==> src/rtl/pwm_sr_pulse_gen.sv <==
// PWM set/reset pulse generator feeding the output RS flip-flop.
// A free-running sawtooth counter is compared against a double-buffered
// duty value. S fires one clock after count 0 and R fires one clock after
// count==duty, so the downstream RS_FF Q is high for exactly duty clocks
// per period. New duty values land in a shadow register and move to the
// active register only at the wrap edge, so a period is never cut short.
module pwm_sr_pulse_gen #(
  parameter int WIDTH  = 8,
  parameter int PERIOD = 199
) (
  input  logic             Clk,
  input  logic             Rst,
  input  logic             En,
  input  logic [WIDTH-1:0] Duty_in,
  input  logic             Duty_load,
  output logic             S,
  output logic             R,
  output logic             Period_start,
  output logic [WIDTH-1:0] Duty_active
);

  // Terminal count and the 100% duty value (PERIOD+1 fits in WIDTH).
  localparam logic [WIDTH-1:0] LP_TC   = WIDTH'(PERIOD);
  localparam logic [WIDTH-1:0] LP_FULL = WIDTH'(PERIOD + 1);

  logic [WIDTH-1:0] r_count;
  logic [WIDTH-1:0] r_shadow;
  logic [WIDTH-1:0] r_active;
  logic             r_s;
  logic             r_r;
  logic             r_ps;

  logic [WIDTH-1:0] w_duty_clamped;
  logic             w_wrap;
  logic             w_at_zero;

  // Anything above 100% saturates to a full-period high time.
  assign w_duty_clamped = (Duty_in > LP_FULL) ? LP_FULL : Duty_in;
  assign w_wrap         = En && (r_count == LP_TC);
  assign w_at_zero      = (r_count == '0);

  // Sawtooth period counter; holds while En is low.
  always_ff @(posedge Clk) begin
    if (Rst)        r_count <= '0;
    else if (w_wrap) r_count <= '0;
    else if (En)    r_count <= r_count + 1'b1;
  end

  // Shadow duty: any load strobe writes it, independent of En.
  always_ff @(posedge Clk) begin
    if (Rst)            r_shadow <= '0;
    else if (Duty_load) r_shadow <= w_duty_clamped;
  end

  // Active duty: updated only at the wrap edge; a load on that same edge
  // bypasses the shadow so it is not delayed by a full period.
  always_ff @(posedge Clk) begin
    if (Rst)         r_active <= '0;
    else if (w_wrap) r_active <= Duty_load ? w_duty_clamped : r_shadow;
  end

  // Registered S/R/Period_start decode. R is held high in reset so the
  // downstream RS_FF is cleared. At 100% duty count never equals the duty
  // value, and at 0% R lands on count 0 while S is suppressed, so S and R
  // can never coincide.
  always_ff @(posedge Clk) begin
    if (Rst) begin
      r_s  <= 1'b0;
      r_r  <= 1'b1;
      r_ps <= 1'b0;
    end else if (!En) begin
      r_s  <= 1'b0;
      r_r  <= 1'b0;
      r_ps <= 1'b0;
    end else begin
      r_ps <= w_at_zero;
      r_s  <= w_at_zero && (r_active != '0);
      r_r  <= (r_count == r_active) && (r_active <= LP_TC);
    end
  end

  assign S            = r_s;
  assign R            = r_r;
  assign Period_start = r_ps;
  assign Duty_active  = r_active;

endmodule
==> config.mk <==
export PLATFORM = asap7
export DESIGN_NAME = pwm_sr_pulse_gen
export DESIGN_NICKNAME = d
export VERILOG_FILES = /design/src/rtl/pwm_sr_pulse_gen.sv
export SDC_FILE = /design/constraint.sdc
export NUM_CORES = 1
export LEC_CHECK = 0
export BUFFER_PORTS_ARGS = -buffer_cell BUFx2_ASAP7_75t_R
export CORE_MARGIN = 2.5
export CORE_UTILIZATION = 40
export CORNER = TC
export DETAILED_ROUTE_END_ITERATION = 10
export GPL_TIMING_DRIVEN = 0
export PLACE_DENSITY_LB_ADDON = 0.25
export SLEW_MARGIN = 20
export SYNTH_ARGS = -nofsm -noshare
export SYNTH_HDL_FRONTEND = slang
export SYNTH_SLANG_ARGS = --single-unit
==> constraint.sdc <==
# times in ps, capacitances in fF
create_clock -name Clk -period 550 [get_ports Clk]
set_input_delay 165 -clock Clk [delete_from_list [all_inputs] [get_ports Clk]]
set_output_delay 165 -clock Clk [all_outputs]
set_load 2 [all_outputs]
==> run_results.csv, run 1 <==
group,metric,value,unit
outcome,status,"complete, no violations",
logic_synthesis,synth.ff_latch_count,27,
final_layout,layout.filler_cells,244,
timing,final_hold_viol_count,0,
logic_synthesis,synth.cell_area,18.84,um2
floorplanning,die_wd,11.86,um
drt,drt-m2-wl,137,um
logic_synthesis,synth_area_leaders,"DFFHQNx1_ASAP7_75t_R 42%, OA22x2_ASAP7_75t_R 6.2%, XNOR2x2_ASAP7_75t_R 6.0%",
cts,numCtsBuffers,3,
timing,max_slew_margin,0.8104,
cts,post_cts_resize_count,0,
drt,wl_per_cell,1.598,um
cts,holdBufCountCts,0,
global_route,grt_pass1_vias,1129,
cts,clk_path_buf_depth,2,
drt,dr.pass1.iters,3,
global_route,grt_start_max_net_pins,17,
drt,wl_m3,135,um
logic_synthesis,synth-seq-area-share,0.4180,
logic_synthesis,postSynth.asyncResetShare,0,
timing,max_freq,2979,MHz
timing,rsz0062_at_grt,"no",
timing,setup_viol,0,
placement,dp_hpwl,274.5,um
cts,clk-insertion-delay-late,53,ps
worst_setup_path,start_kind,"flip-flop",
global_route,global_route_usage_sum,0.03010,
timing,final.min_clock_period,335.6,ps
power_and_ir_drop,pwr-share-seq,0.522,
worst_setup_path,worst_path_dominant_cell_family,"flip-flops",
worst_setup_path,cp-end-kind,"output pin",
global_route,grt_pass1_wl,546,um
floorplanning,count_of_boundary_i_o_pins,23,
worst_setup_path,critical_path_cell_count,2,
worst_setup_path,crit_slowest_cell,"DFFHQNx1_ASAP7_75t_R",
floorplanning,placementRows,24,
worst_setup_path,critical_path.max_stage_delay,74,ps
worst_setup_path,worst_ep_required_time,385,ps
power_and_ir_drop,power_frac_clock,0.358,
timing,finalClockSkew,5.650,ps
worst_setup_path,timing.critical_path.cells,"INVx1 -> BUFx2",
worst_setup_path,critical_path_buf_inv_count,2,
timing,max_slew_violation_total_from_the_final_report,0,
drt,detail-route-antenna-nets,0,
min_path,hold_depth,1,
cts,clockRootBuffer,"BUFx2_ASAP7_75t_R",
timing,period_share,0.6103,
drt,dr_total_vias,1227,
placement,gp_routability_congestion,0.5213,
power_and_ir_drop,intPower,90.75,uW
drt,detail_route.drc_violations,0,
logic_synthesis,synth_cell_types,29,
worst_setup_path,timing.critical_path.fanout_max,4,
final_layout,antenna-diode-count,0,
logic_synthesis,post_synth_inst_count,136,
logic_synthesis,synth.top_cells.by_count,"27 x DFFHQNx1_ASAP7_75t_R, 16 x INVx1_ASAP7_75t_R, 8 x NAND2x1_ASAP7_75t_R, 8 x OA22x2_ASAP7_75t_R, 7 x XNOR2x2_ASAP7_75t_R",
logic_synthesis,dominantRegCellSynth,"DFFHQNx1_ASAP7_75t_R",
logic_synthesis,synthesis.yosys.warnings,1,
power_and_ir_drop,switching_power_share_of_the_total,0.2176,
global_route,gr-total-overflow,0,
run,drv_cap,0,
drt,m4_length,42,um
power_and_ir_drop,irDropWorstVdd,1226,uV
timing,hold_slack,57.52,ps
cts,cts_setup_buffers,0,
logic_synthesis,syn-num-nets,148,
floorplanning,floorplan.die.height,11.86,um
min_path,hp-class,"reg -> reg",
cts,cts.clk_slew.worst_paths,48,ps
floorplanning,core_area,44.09,um2
drt,via_per_inst,5.871,
placement,placement.io_buffers,21,
power_and_ir_drop,comb_power_share,0.120,
cts,clock_sink_count,27,
worst_setup_path,worst-endpoint-arrival,171,ps
final_layout,areaGrowthSynthToFinish,19.04,%
logic_synthesis,yosys.area.top_type,"DFFHQNx1_ASAP7_75t_R",
power_and_ir_drop,power.switching,25.24,uW
drt,postRouteWirelength,334,um
cts,cts.htree.levels,1,
floorplanning,floorplan.initialDensity,0.4272,
final_layout,num-nets-final,174,
power_and_ir_drop,cellPowerDensity,5174,nW/um2
worst_setup_path,r2r.worst_path.cells,5,
floorplanning,dieArea,140.7,um2
drt,dr.first_iter.drc_count,16,
power_and_ir_drop,leak,20.60,nW
worst_setup_path,path_class,"reg -> out",
timing,setup_total_negative_slack,0,ps
logic_synthesis,avgSynthCellArea,0.1385,um2
timing,timing_worst_slew_pin_value,60.67,ps
final_layout,drive_above_1_share,0.4410,
logic_synthesis,post-synth-top-area-fraction,0.4180,
cts,cts_tree,"done",
logic_synthesis,most_frequent_cell_after_synthesis,"DFFHQNx1_ASAP7_75t_R",
-- worst paths after layout --
path / start / end / slack (ps)
setup / recovery: Duty_active[6] / Duty_active[6] / 214
hold / removal: Duty_active[6] / S / 58
setup reg to reg: r_count[1] / r_count[5] / 301
hold reg to reg: Duty_active[6] / S / 58
-- metal layers --
metal | GRT usage | share of wire
M6 | 0 | 0
M2 | 0.06703 | 0.41
M3 | 0.05019 | 0.40
M4 | 0.01765 | 0.13
M7 | 0 | 0
M5 | 0.01359 | 0.054
-- metrics by stage --
step | setup WS, ps | power (mW) | area, um2 | util | instances
floorplan | 238.2 | 0.07406 | 18.84 | - | 136
global placement | 211.5 | 0.07703 | 21.77 | 0.4937 | 205
detailed placement | 210.3 | 0.07717 | 21.77 | 0.4937 | 205
CTS | 211.2 | 0.1167 | 22.42 | 0.5086 | 209
global route | 207.0 | 0.1193 | 22.42 | 0.5086 | 209
finish | 214.4 | 0.1160 | 22.42 | 0.5086 | 209
-- sequential cells by signal, indices dropped and copies added (netlist names) --
signal        count
Duty_active       8
r_count           8
r_shadow          8
Period_start      1
R                 1
S                 1
-- cells by family after synthesis --
| logic type | synth area share |
|---|---|
| compound gates | 0.1989 |
| xor+xnor | 0.07663 |
| buf+inv | 0.08824 |
| flops | 0.4180 |
| simple gates | 0.2183 |
-- cells in the final DEF (no fill, tap or decap) --
master,Yosys,routed
AND2x2_ASAP7_75t_R,4,4
AND2x4_ASAP7_75t_R,1,1
AND3x1_ASAP7_75t_R,6,6
AND3x2_ASAP7_75t_R,1,1
AND4x1_ASAP7_75t_R,5,5
AND5x1_ASAP7_75t_R,1,1
AO21x1_ASAP7_75t_R,5,5
AOI211x1_ASAP7_75t_R,1,1
AOI21x1_ASAP7_75t_R,3,3
AOI22x1_ASAP7_75t_R,1,1
BUFx2_ASAP7_75t_R,4,28
BUFx24_ASAP7_75t_R,0,1
BUFx3_ASAP7_75t_R,3,3
BUFx4f_ASAP7_75t_R,1,1
BUFx6f_ASAP7_75t_R,2,2
DFFHQNx1_ASAP7_75t_R,27,27
INVx1_ASAP7_75t_R,16,16
NAND2x1_ASAP7_75t_R,8,8
NAND3x1_ASAP7_75t_R,1,1
NOR2x1_ASAP7_75t_R,5,5
NOR3x1_ASAP7_75t_R,1,1
OA211x2_ASAP7_75t_R,6,6
OA21x2_ASAP7_75t_R,3,3
OA22x2_ASAP7_75t_R,8,8
OAI21x1_ASAP7_75t_R,4,4
OR2x2_ASAP7_75t_R,4,4
OR3x1_ASAP7_75t_R,5,5
OR5x1_ASAP7_75t_R,1,1
XNOR2x2_ASAP7_75t_R,7,7
XOR2x2_ASAP7_75t_R,2,2
-- power groups by stage --
stage / registers (mW) / clock network (mW) / logic [mW]
2_1_floorplan: 0.0631 / 0 / 0.0109
3_3_place_gp: 0.0632 / 0 / 0.0138
3_5_place_dp: 0.0632 / 0 / 0.0139
4_1_cts: 0.0606 / 0.0421 / 0.0140
5_1_grt: 0.0607 / 0.0440 / 0.0146
6_report: 0.0606 / 0.0415 / 0.0139
-- area by class of cell --
cell class	count	area, um2	area share
multi-input combinational	83	9.302	0.4148
sequential	27	7.873	0.3511
timing repair buffer	21	1.531	0.06827
tap	48	1.400	0.06242
buffer	10	0.9623	0.04291
inverter	16	0.6998	0.03121
clock buffer	4	0.6561	0.02926
Power figures use the tool's default switching activity.
==> inputs of run 2 (changes only) <==
ABC_AREA = 1   (was default)
clock period = 310 ps   (was 550 ps; I/O delays follow)
==> run 2 against run 1 <==
  * Critical endpoint unchanged
  * Sequential power increased by 78%
  * Critical path depth is the same
  * Global-route usage is essentially flat
  * Cell count grew 13%
  * Total power is 80% higher
  * Clock power increased by 78%
  * Synthesized area rose by 6.1%
  * Non-clock buffer count decreased by 4
  * Combinational power is 95% higher
  * Routed wire length rose by 5.1%
  * Core utilization fell by 0.98 points
  * Via count rose by 5.6%
==> run_results.csv, run 2 <==
group,metric,value,unit
logic_synthesis,synth_cell_types,27,
final_layout,layout.filler_cells,270,
placement,placement.io_buffers,21,
power_and_ir_drop,leak,20.24,nW
final_layout,areaGrowthSynthToFinish,18.24,%
global_route,gr-total-overflow,0,
floorplanning,count_of_boundary_i_o_pins,23,
worst_setup_path,regToRegSetupSlack,57,ps
floorplanning,placementRows,25,
min_path,hold_start,"En",
power_and_ir_drop,p_total,209.4,uW
logic_synthesis,synth.top_cells.by_count,"37 x INVx1_ASAP7_75t_R, 27 x DFFHQNx1_ASAP7_75t_R, 13 x NAND2x1_ASAP7_75t_R",
floorplanning,dieArea,145.7,um2
final_layout,seq_area,7.873,um2
floorplanning,die_wd,12.07,um
cts,clockRootBuffer,"BUFx2_ASAP7_75t_R",
drt,dr.pass1.iters,2,
drt,maxUsedRoutingLayer,"M5",
logic_synthesis,yosys.area.top_type,"DFFHQNx1_ASAP7_75t_R",
min_path,hp-class,"in -> reg",
min_path,min_to,"r_count[1]",
final_layout,most_frequent_standard_cell_in_the_layout_excluding_fill_and_tap_cells,"INVx1_ASAP7_75t_R",
drt,wl_m3,162,um
logic_synthesis,synth_area_leaders,"DFFHQNx1_ASAP7_75t_R 39%, INVx1_ASAP7_75t_R 8.1%, NAND2x1_ASAP7_75t_R 5.7%",
run,drv_cap,0,
global_route,grt_pass1_wl,593,um
worst_setup_path,worst_reg2reg_endpoint,"Duty_active[7]",
outcome,status,"complete, no violations",
timing,setup_total_negative_slack,0,ps
floorplanning,floorplan.initialDensity,0.4218,
cts,cts_setup_buffers,0,
timing,max_freq,3587,MHz
logic_synthesis,dominantRegCellSynth,"DFFHQNx1_ASAP7_75t_R",
timing,timing_worst_slew_pin_value,78.12,ps
timing,finalClockSkew,5.938,ps
logic_synthesis,synth.cell_area,19.99,um2
timing,period_share,0.8992,
drt,detail-route-antenna-nets,0,
worst_setup_path,timing.critical_path.fanout_max,4,
logic_synthesis,postSynth.asyncResetShare,0,
timing,final_hold_viol_count,0,
worst_setup_path,worst_ep_required_time,217,ps
cts,post_cts_resize_count,0,
logic_synthesis,post-synth-top-area-fraction,0.3939,
logic_synthesis,post_synth_inst_count,162,
placement,dp_hpwl,290.9,um
cts,cts.htree.levels,1,
worst_setup_path,worst_path_dominant_cell_family,"flip-flops",
cts,clk_path_buf_depth,2,
cts,holdBufCountCts,0,
timing,final.min_clock_period,278.8,ps
worst_setup_path,critical_path_buf_inv_count,2,
worst_setup_path,critical_path.max_stage_delay,76,ps
cts,numCtsBuffers,3,
final_layout,num-nets-final,200,
floorplanning,core_area,47.39,um2
timing,rsz0062_at_grt,"no",
logic_synthesis,synth-seq-area-share,0.3939,
drt,dr_total_vias,1296,
logic_synthesis,avgSynthCellArea,0.1234,um2
final_layout,most-common-layout-cells,"37 x INVx1_ASAP7_75t_R, 27 x DFFHQNx1_ASAP7_75t_R, 27 x BUFx2_ASAP7_75t_R, 13 x NAND2x1_ASAP7_75t_R, 11 x NOR2x1_ASAP7_75t_R",
timing,setup_viol,0,
drt,wl_per_cell,1.481,um
drt,detail_route.drc_violations,0,
worst_setup_path,reg2reg_from,"r_count[0]",
logic_synthesis,synthesis.yosys.warnings,1,
worst_setup_path,timing.critical_path.cells,"INVx1 -> BUFx2",
min_path,hold_depth,2,
worst_setup_path,cp-end-kind,"output pin",
drt,dr.first_iter.drc_count,7,
global_route,global_route_usage_sum,0.03052,
drt,postRouteWirelength,351,um
cts,clock_sink_count,27,
worst_setup_path,crit_slowest_cell,"DFFHQNx1_ASAP7_75t_R",
worst_setup_path,r2r.worst_path.cells,6,
worst_setup_path,worst-endpoint-arrival,186,ps
timing,hold_slack,48.61,ps
floorplanning,floorplan.die.height,12.07,um
final_layout,multi_input_area,9.827,um2
global_route,grt_pass1_vias,1280,
cts,clk-insertion-delay-late,53,ps
cts,cts.clk_slew.worst_paths,48,ps
logic_synthesis,synth.ff_latch_count,27,
timing,max_slew_margin,0.7559,
logic_synthesis,syn-num-nets,174,
drt,m4_length,21,um
placement,gp_routability_congestion,0.5154,
power_and_ir_drop,cellPowerDensity,8858,nW/um2
final_layout,drive_above_1_share,0.2941,
timing,max_slew_violation_total_from_the_final_report,0,
cts,cts_tree,"done",
final_layout,antenna-diode-count,0,
worst_setup_path,start_kind,"flip-flop",
drt,drt-m2-wl,145,um
drt,via_per_inst,5.468,
logic_synthesis,most_frequent_cell_after_synthesis,"INVx1_ASAP7_75t_R",
global_route,grt_start_max_net_pins,17,
worst_setup_path,path_class,"reg -> out",
power_and_ir_drop,irDropWorstVdd,2162,uV
==> run 2: cell types whose count changed after synthesis, sizes merged, moves of 5 or more <==
| cell | delta |
|---|---|
| AOI22 | +5 |
| INV | +22 |
| NAND2 | +7 |
| NOR2 | +7 |
| OA22 | -8 |
| OR3 | -5 |
==> run 2: worst max path at each step <==
stage | from | end | cells after the start
2_1_floorplan | En | r_count[6] | 5
3_3_place_gp | Duty_load | Duty_active[3] | 6
3_5_place_dp | Duty_load | Duty_active[3] | 6
4_1_cts | Duty_active[6] | Duty_active[6] | 2
5_1_grt | Duty_active[6] | Duty_active[6] | 2
6_report | Duty_active[6] | Duty_active[6] | 2
==> run 2: layout make-up <==
type | instances | area share
inverters | 38 | 0.07156
flip-flops and latches | 27 | 0.3331
multi-input cells | 91 | 0.4158
plain buffers | 6 | 0.02529
clock buffers | 4 | 0.02776
repair buffers | 21 | 0.06477
well taps | 50 | 0.06169
==> run 2: kinds of logic (layout without fill, tap and decap cells) <==
kind of cell / after synthesis / count (layout) / share of synthesized area
xor gates and xnor gates: 6 / 6 / 0.04814
DFF: 27 / 27 / 0.3939
AOI/OAI and AO/OA: 31 / 31 / 0.1772
buffers and inverters: 44 / 69 / 0.1145
and+or+nand+nor: 54 / 54 / 0.2662
==> run 2: through the flow <==
stage | setup slack (ps) | utilization | cell area [um2] | std cells
after CTS | 28.12 | 0.4988 | 23.63 | 237
after detailed placement | 47.48 | 0.4849 | 22.98 | 233
after global placement | 49.54 | 0.4849 | 22.98 | 233
after global routing | 20.91 | 0.4988 | 23.63 | 237
after floorplan | 67.35 | - | 19.99 | 162
final | 31.24 | 0.4988 | 23.63 | 237
==> run 2: metal layers <==
layer / track usage / vias up
M1: - / 558
M2: 0.06478 / 668
M3: 0.05690 / 51
M4: 0.01270 / 19
M5: 0.01462 / 0
M6: 0 / 0
M7: 0 / -
==> run 2: power breakdown <==
part / internal [mW] / total [mW] / switching [mW]
Sequential: 0.106 / 0.108 / 0.00228
Combinational: 0.0132 / 0.0271 / 0.0139
Clock: 0.0420 / 0.0740 / 0.0320
Total: 0.161 / 0.209 / 0.0482
==> run 2: worst reg2reg max path, stage delays in order, from the launching register on <==
cell and delay, ps:
DFFHQNx1_ASAP7_75t_R 85, NOR2x2_ASAP7_75t_R 28, AND3x2_ASAP7_75t_R 26, NAND2x2_ASAP7_75t_R 30
NAND2x2_ASAP7_75t_R 20, BUFx6f_ASAP7_75t_R 28, AOI22x1_ASAP7_75t_R 20
==> inputs of run 3 (changes only) <==
CORE_ASPECT_RATIO = 0.8   (was default)
==> run 3 against run 2 <==
  * Cell area is 2.3% lower
  * Routed wire length is 1.7% lower
  * First-iteration DRC count grew to 4.0 times the previous value
  * Core utilization shrank 0.22 points
  * Highest routed layer unchanged
  * Cell count decreased by 2.5%
  * Die area rose by 0.29%
  * Worst setup slack gained 1.9 ps
  * Total power shrank 15%
  * Register-to-register slack about the same
  * Sequential share of layout area up 0.78 points
  * Sequential cell count did not move
  * Largest power group unchanged
==> run_results.csv, run 3 (synthesis results as in run 2) <==
group,metric,value,unit
final_layout,finish.cell_count_without_fillers,231,
cts,cts.htree.levels,1,
final_layout,layout.filler_cells,238,
power_and_ir_drop,irDropWorstVdd,2131,uV
global_route,grt_pass1_vias,1267,
worst_setup_path,cp-end-kind,"output pin",
cts,holdBufCountCts,0,
floorplanning,core_area,46.51,um2
outcome,status,"complete, no violations",
power_and_ir_drop,comb_power_share,0.153,
final_layout,most_frequent_standard_cell_in_the_layout_excluding_fill_and_tap_cells,"INVx1_ASAP7_75t_R",
power_and_ir_drop,cellPowerDensity,7704,nW/um2
floorplanning,floorplan.die.height,11.32,um
timing,setup_viol,0,
cts,numCtsBuffers,3,
drt,detail-route-antenna-nets,0,
cts,clk-insertion-delay-late,50,ps
final_layout,areaGrowthSynthToFinish,15.54,%
power_and_ir_drop,pwr-share-seq,0.608,
run,drv_cap,0,
timing,period_share,0.8932,
final_layout,drive_above_1_share,0.2941,
drt,wl_per_cell,1.494,um
power_and_ir_drop,switching_power_share_of_the_total,0.2557,
drt,dr_total_vias,1304,
cts,clockRootBuffer,"BUFx2_ASAP7_75t_R",
global_route,grt_pass1_wl,589,um
min_path,hold_depth,2,
timing,rsz0062_at_grt,"no",
cts,cts_tree,"done",
drt,via_per_inst,5.645,
worst_setup_path,worst-endpoint-arrival,184,ps
floorplanning,die_wd,12.90,um
timing,finalClockSkew,4.594,ps
cts,cts.clk_slew.worst_paths,43,ps
cts,clock_sink_count,27,
timing,max_slew_margin,0.7592,
placement,dp_hpwl,285.8,um
final_layout,antenna-diode-count,0,
global_route,grt_start_max_net_pins,15,
placement,place_inst,227,
drt,dr.first_iter.drc_count,28,
worst_setup_path,timing.critical_path.fanout_max,4,
min_path,hp-class,"in -> reg",
timing,timing_worst_slew_pin_value,77.05,ps
final_layout,most-common-layout-cells,"37 x INVx1_ASAP7_75t_R, 28 x BUFx2_ASAP7_75t_R, 27 x DFFHQNx1_ASAP7_75t_R, 13 x NAND2x1_ASAP7_75t_R, 11 x NOR2x1_ASAP7_75t_R",
placement,placement.io_buffers,21,
power_and_ir_drop,leak,19.59,nW
timing,final_hold_viol_count,0,
global_route,gr-total-overflow,0,
timing,setup_total_negative_slack,0,ps
final_layout,num-nets-final,200,
cts,post_cts_resize_count,0,
worst_setup_path,path_class,"reg -> out",
floorplanning,count_of_boundary_i_o_pins,23,
floorplanning,placementRows,22,
power_and_ir_drop,intPower,132.4,uW
power_and_ir_drop,power.switching,45.50,uW
global_route,global_route_usage_sum,0.03066,
worst_setup_path,start_kind,"flip-flop",
worst_setup_path,worst_ep_required_time,217,ps
power_and_ir_drop,power_frac_clock,0.239,
drt,dr.pass1.iters,4,
timing,max_freq,3612,MHz
cts,clk_path_buf_depth,2,
timing,final.min_clock_period,276.9,ps
placement,gp_routability_congestion,0.5189,
cts,cts_setup_buffers,0,
drt,detail_route.drc_violations,0,
timing,max_slew_violation_total_from_the_final_report,0,
worst_setup_path,r2r.worst_path.cells,6,
floorplanning,floorplan.initialDensity,0.4298,
drt,postRouteWirelength,345,um
floorplanning,dieArea,146.1,um2
-- run 3: cell count changes in the layout (fill, tap and decap cells not counted) --
cell	before	now
BUFx24_ASAP7_75t_R	1	0
BUFx2_ASAP7_75t_R	27	28
-- run 3: power by group through the flow --
stage,clock (mW),combinational [mW],sequential (mW)
2_1_floorplan,0,0.0217,0.113
3_3_place_gp,0,0.0269,0.113
3_5_place_dp,0,0.0272,0.113
4_1_cts,0.0437,0.0273,0.108
5_1_grt,0.0459,0.0287,0.108
6_report,0.0425,0.0272,0.108
-- run 3: final cells by class --
| type | count | area [um2] | area share |
|---|---|---|---|
| Buffer | 6 | 0.5978 | 0.02588 |
| Inverter | 38 | 1.691 | 0.07323 |
| Multi-Input combinational cell | 91 | 9.827 | 0.4255 |
| Sequential cell | 27 | 7.873 | 0.3409 |
| Timing Repair Buffer | 21 | 1.531 | 0.06629 |
| Clock buffer | 4 | 0.2916 | 0.01263 |
| Tap cell | 44 | 1.283 | 0.05556 |
-- run 3: stage by stage --
| stage | hold slack, ps | total power [mW] | util | setup WS [ps] | cell area, um2 |
|---|---|---|---|---|---|
| 3_5_place_dp | 62.44 | 0.1402 | 0.4903 | 46.16 | 22.80 |
| 6_report | 51.10 | 0.1779 | 0.4966 | 33.12 | 23.09 |
| 5_1_grt | 52.08 | 0.1830 | 0.4966 | 23.26 | 23.09 |
| 3_3_place_gp | 63.22 | 0.1398 | 0.4903 | 48.67 | 22.80 |
| 4_1_cts | 50.70 | 0.1794 | 0.4966 | 30.57 | 23.09 |
| 2_1_floorplan | 59.36 | 0.1344 | - | 67.35 | 19.99 |
-- run 3: metal layers --
metal,wire [um],part of all wire,track usage
M6,0,0,0
M5,19,0.055,0.01138
M7,0,0,0
M4,27,0.078,0.01776
M2,152,0.44,0.06902
M3,146,0.42,0.05230
-- run 3: worst paths after layout --
path	slack, ps	startpoint	endpoint
max reg2reg	57	r_count[0]	Duty_active[6]
max	33	Duty_active[6]	Duty_active[6]
min reg2reg	61	Duty_active[3]	Duty_active[3]
min	51	En	r_count[1]
-- run 3: critical path: stages (launching register included) --
cell	delay, ps
DFFHQNx1_ASAP7_75t_R	76
INVx1_ASAP7_75t_R	29
BUFx2_ASAP7_75t_R	28
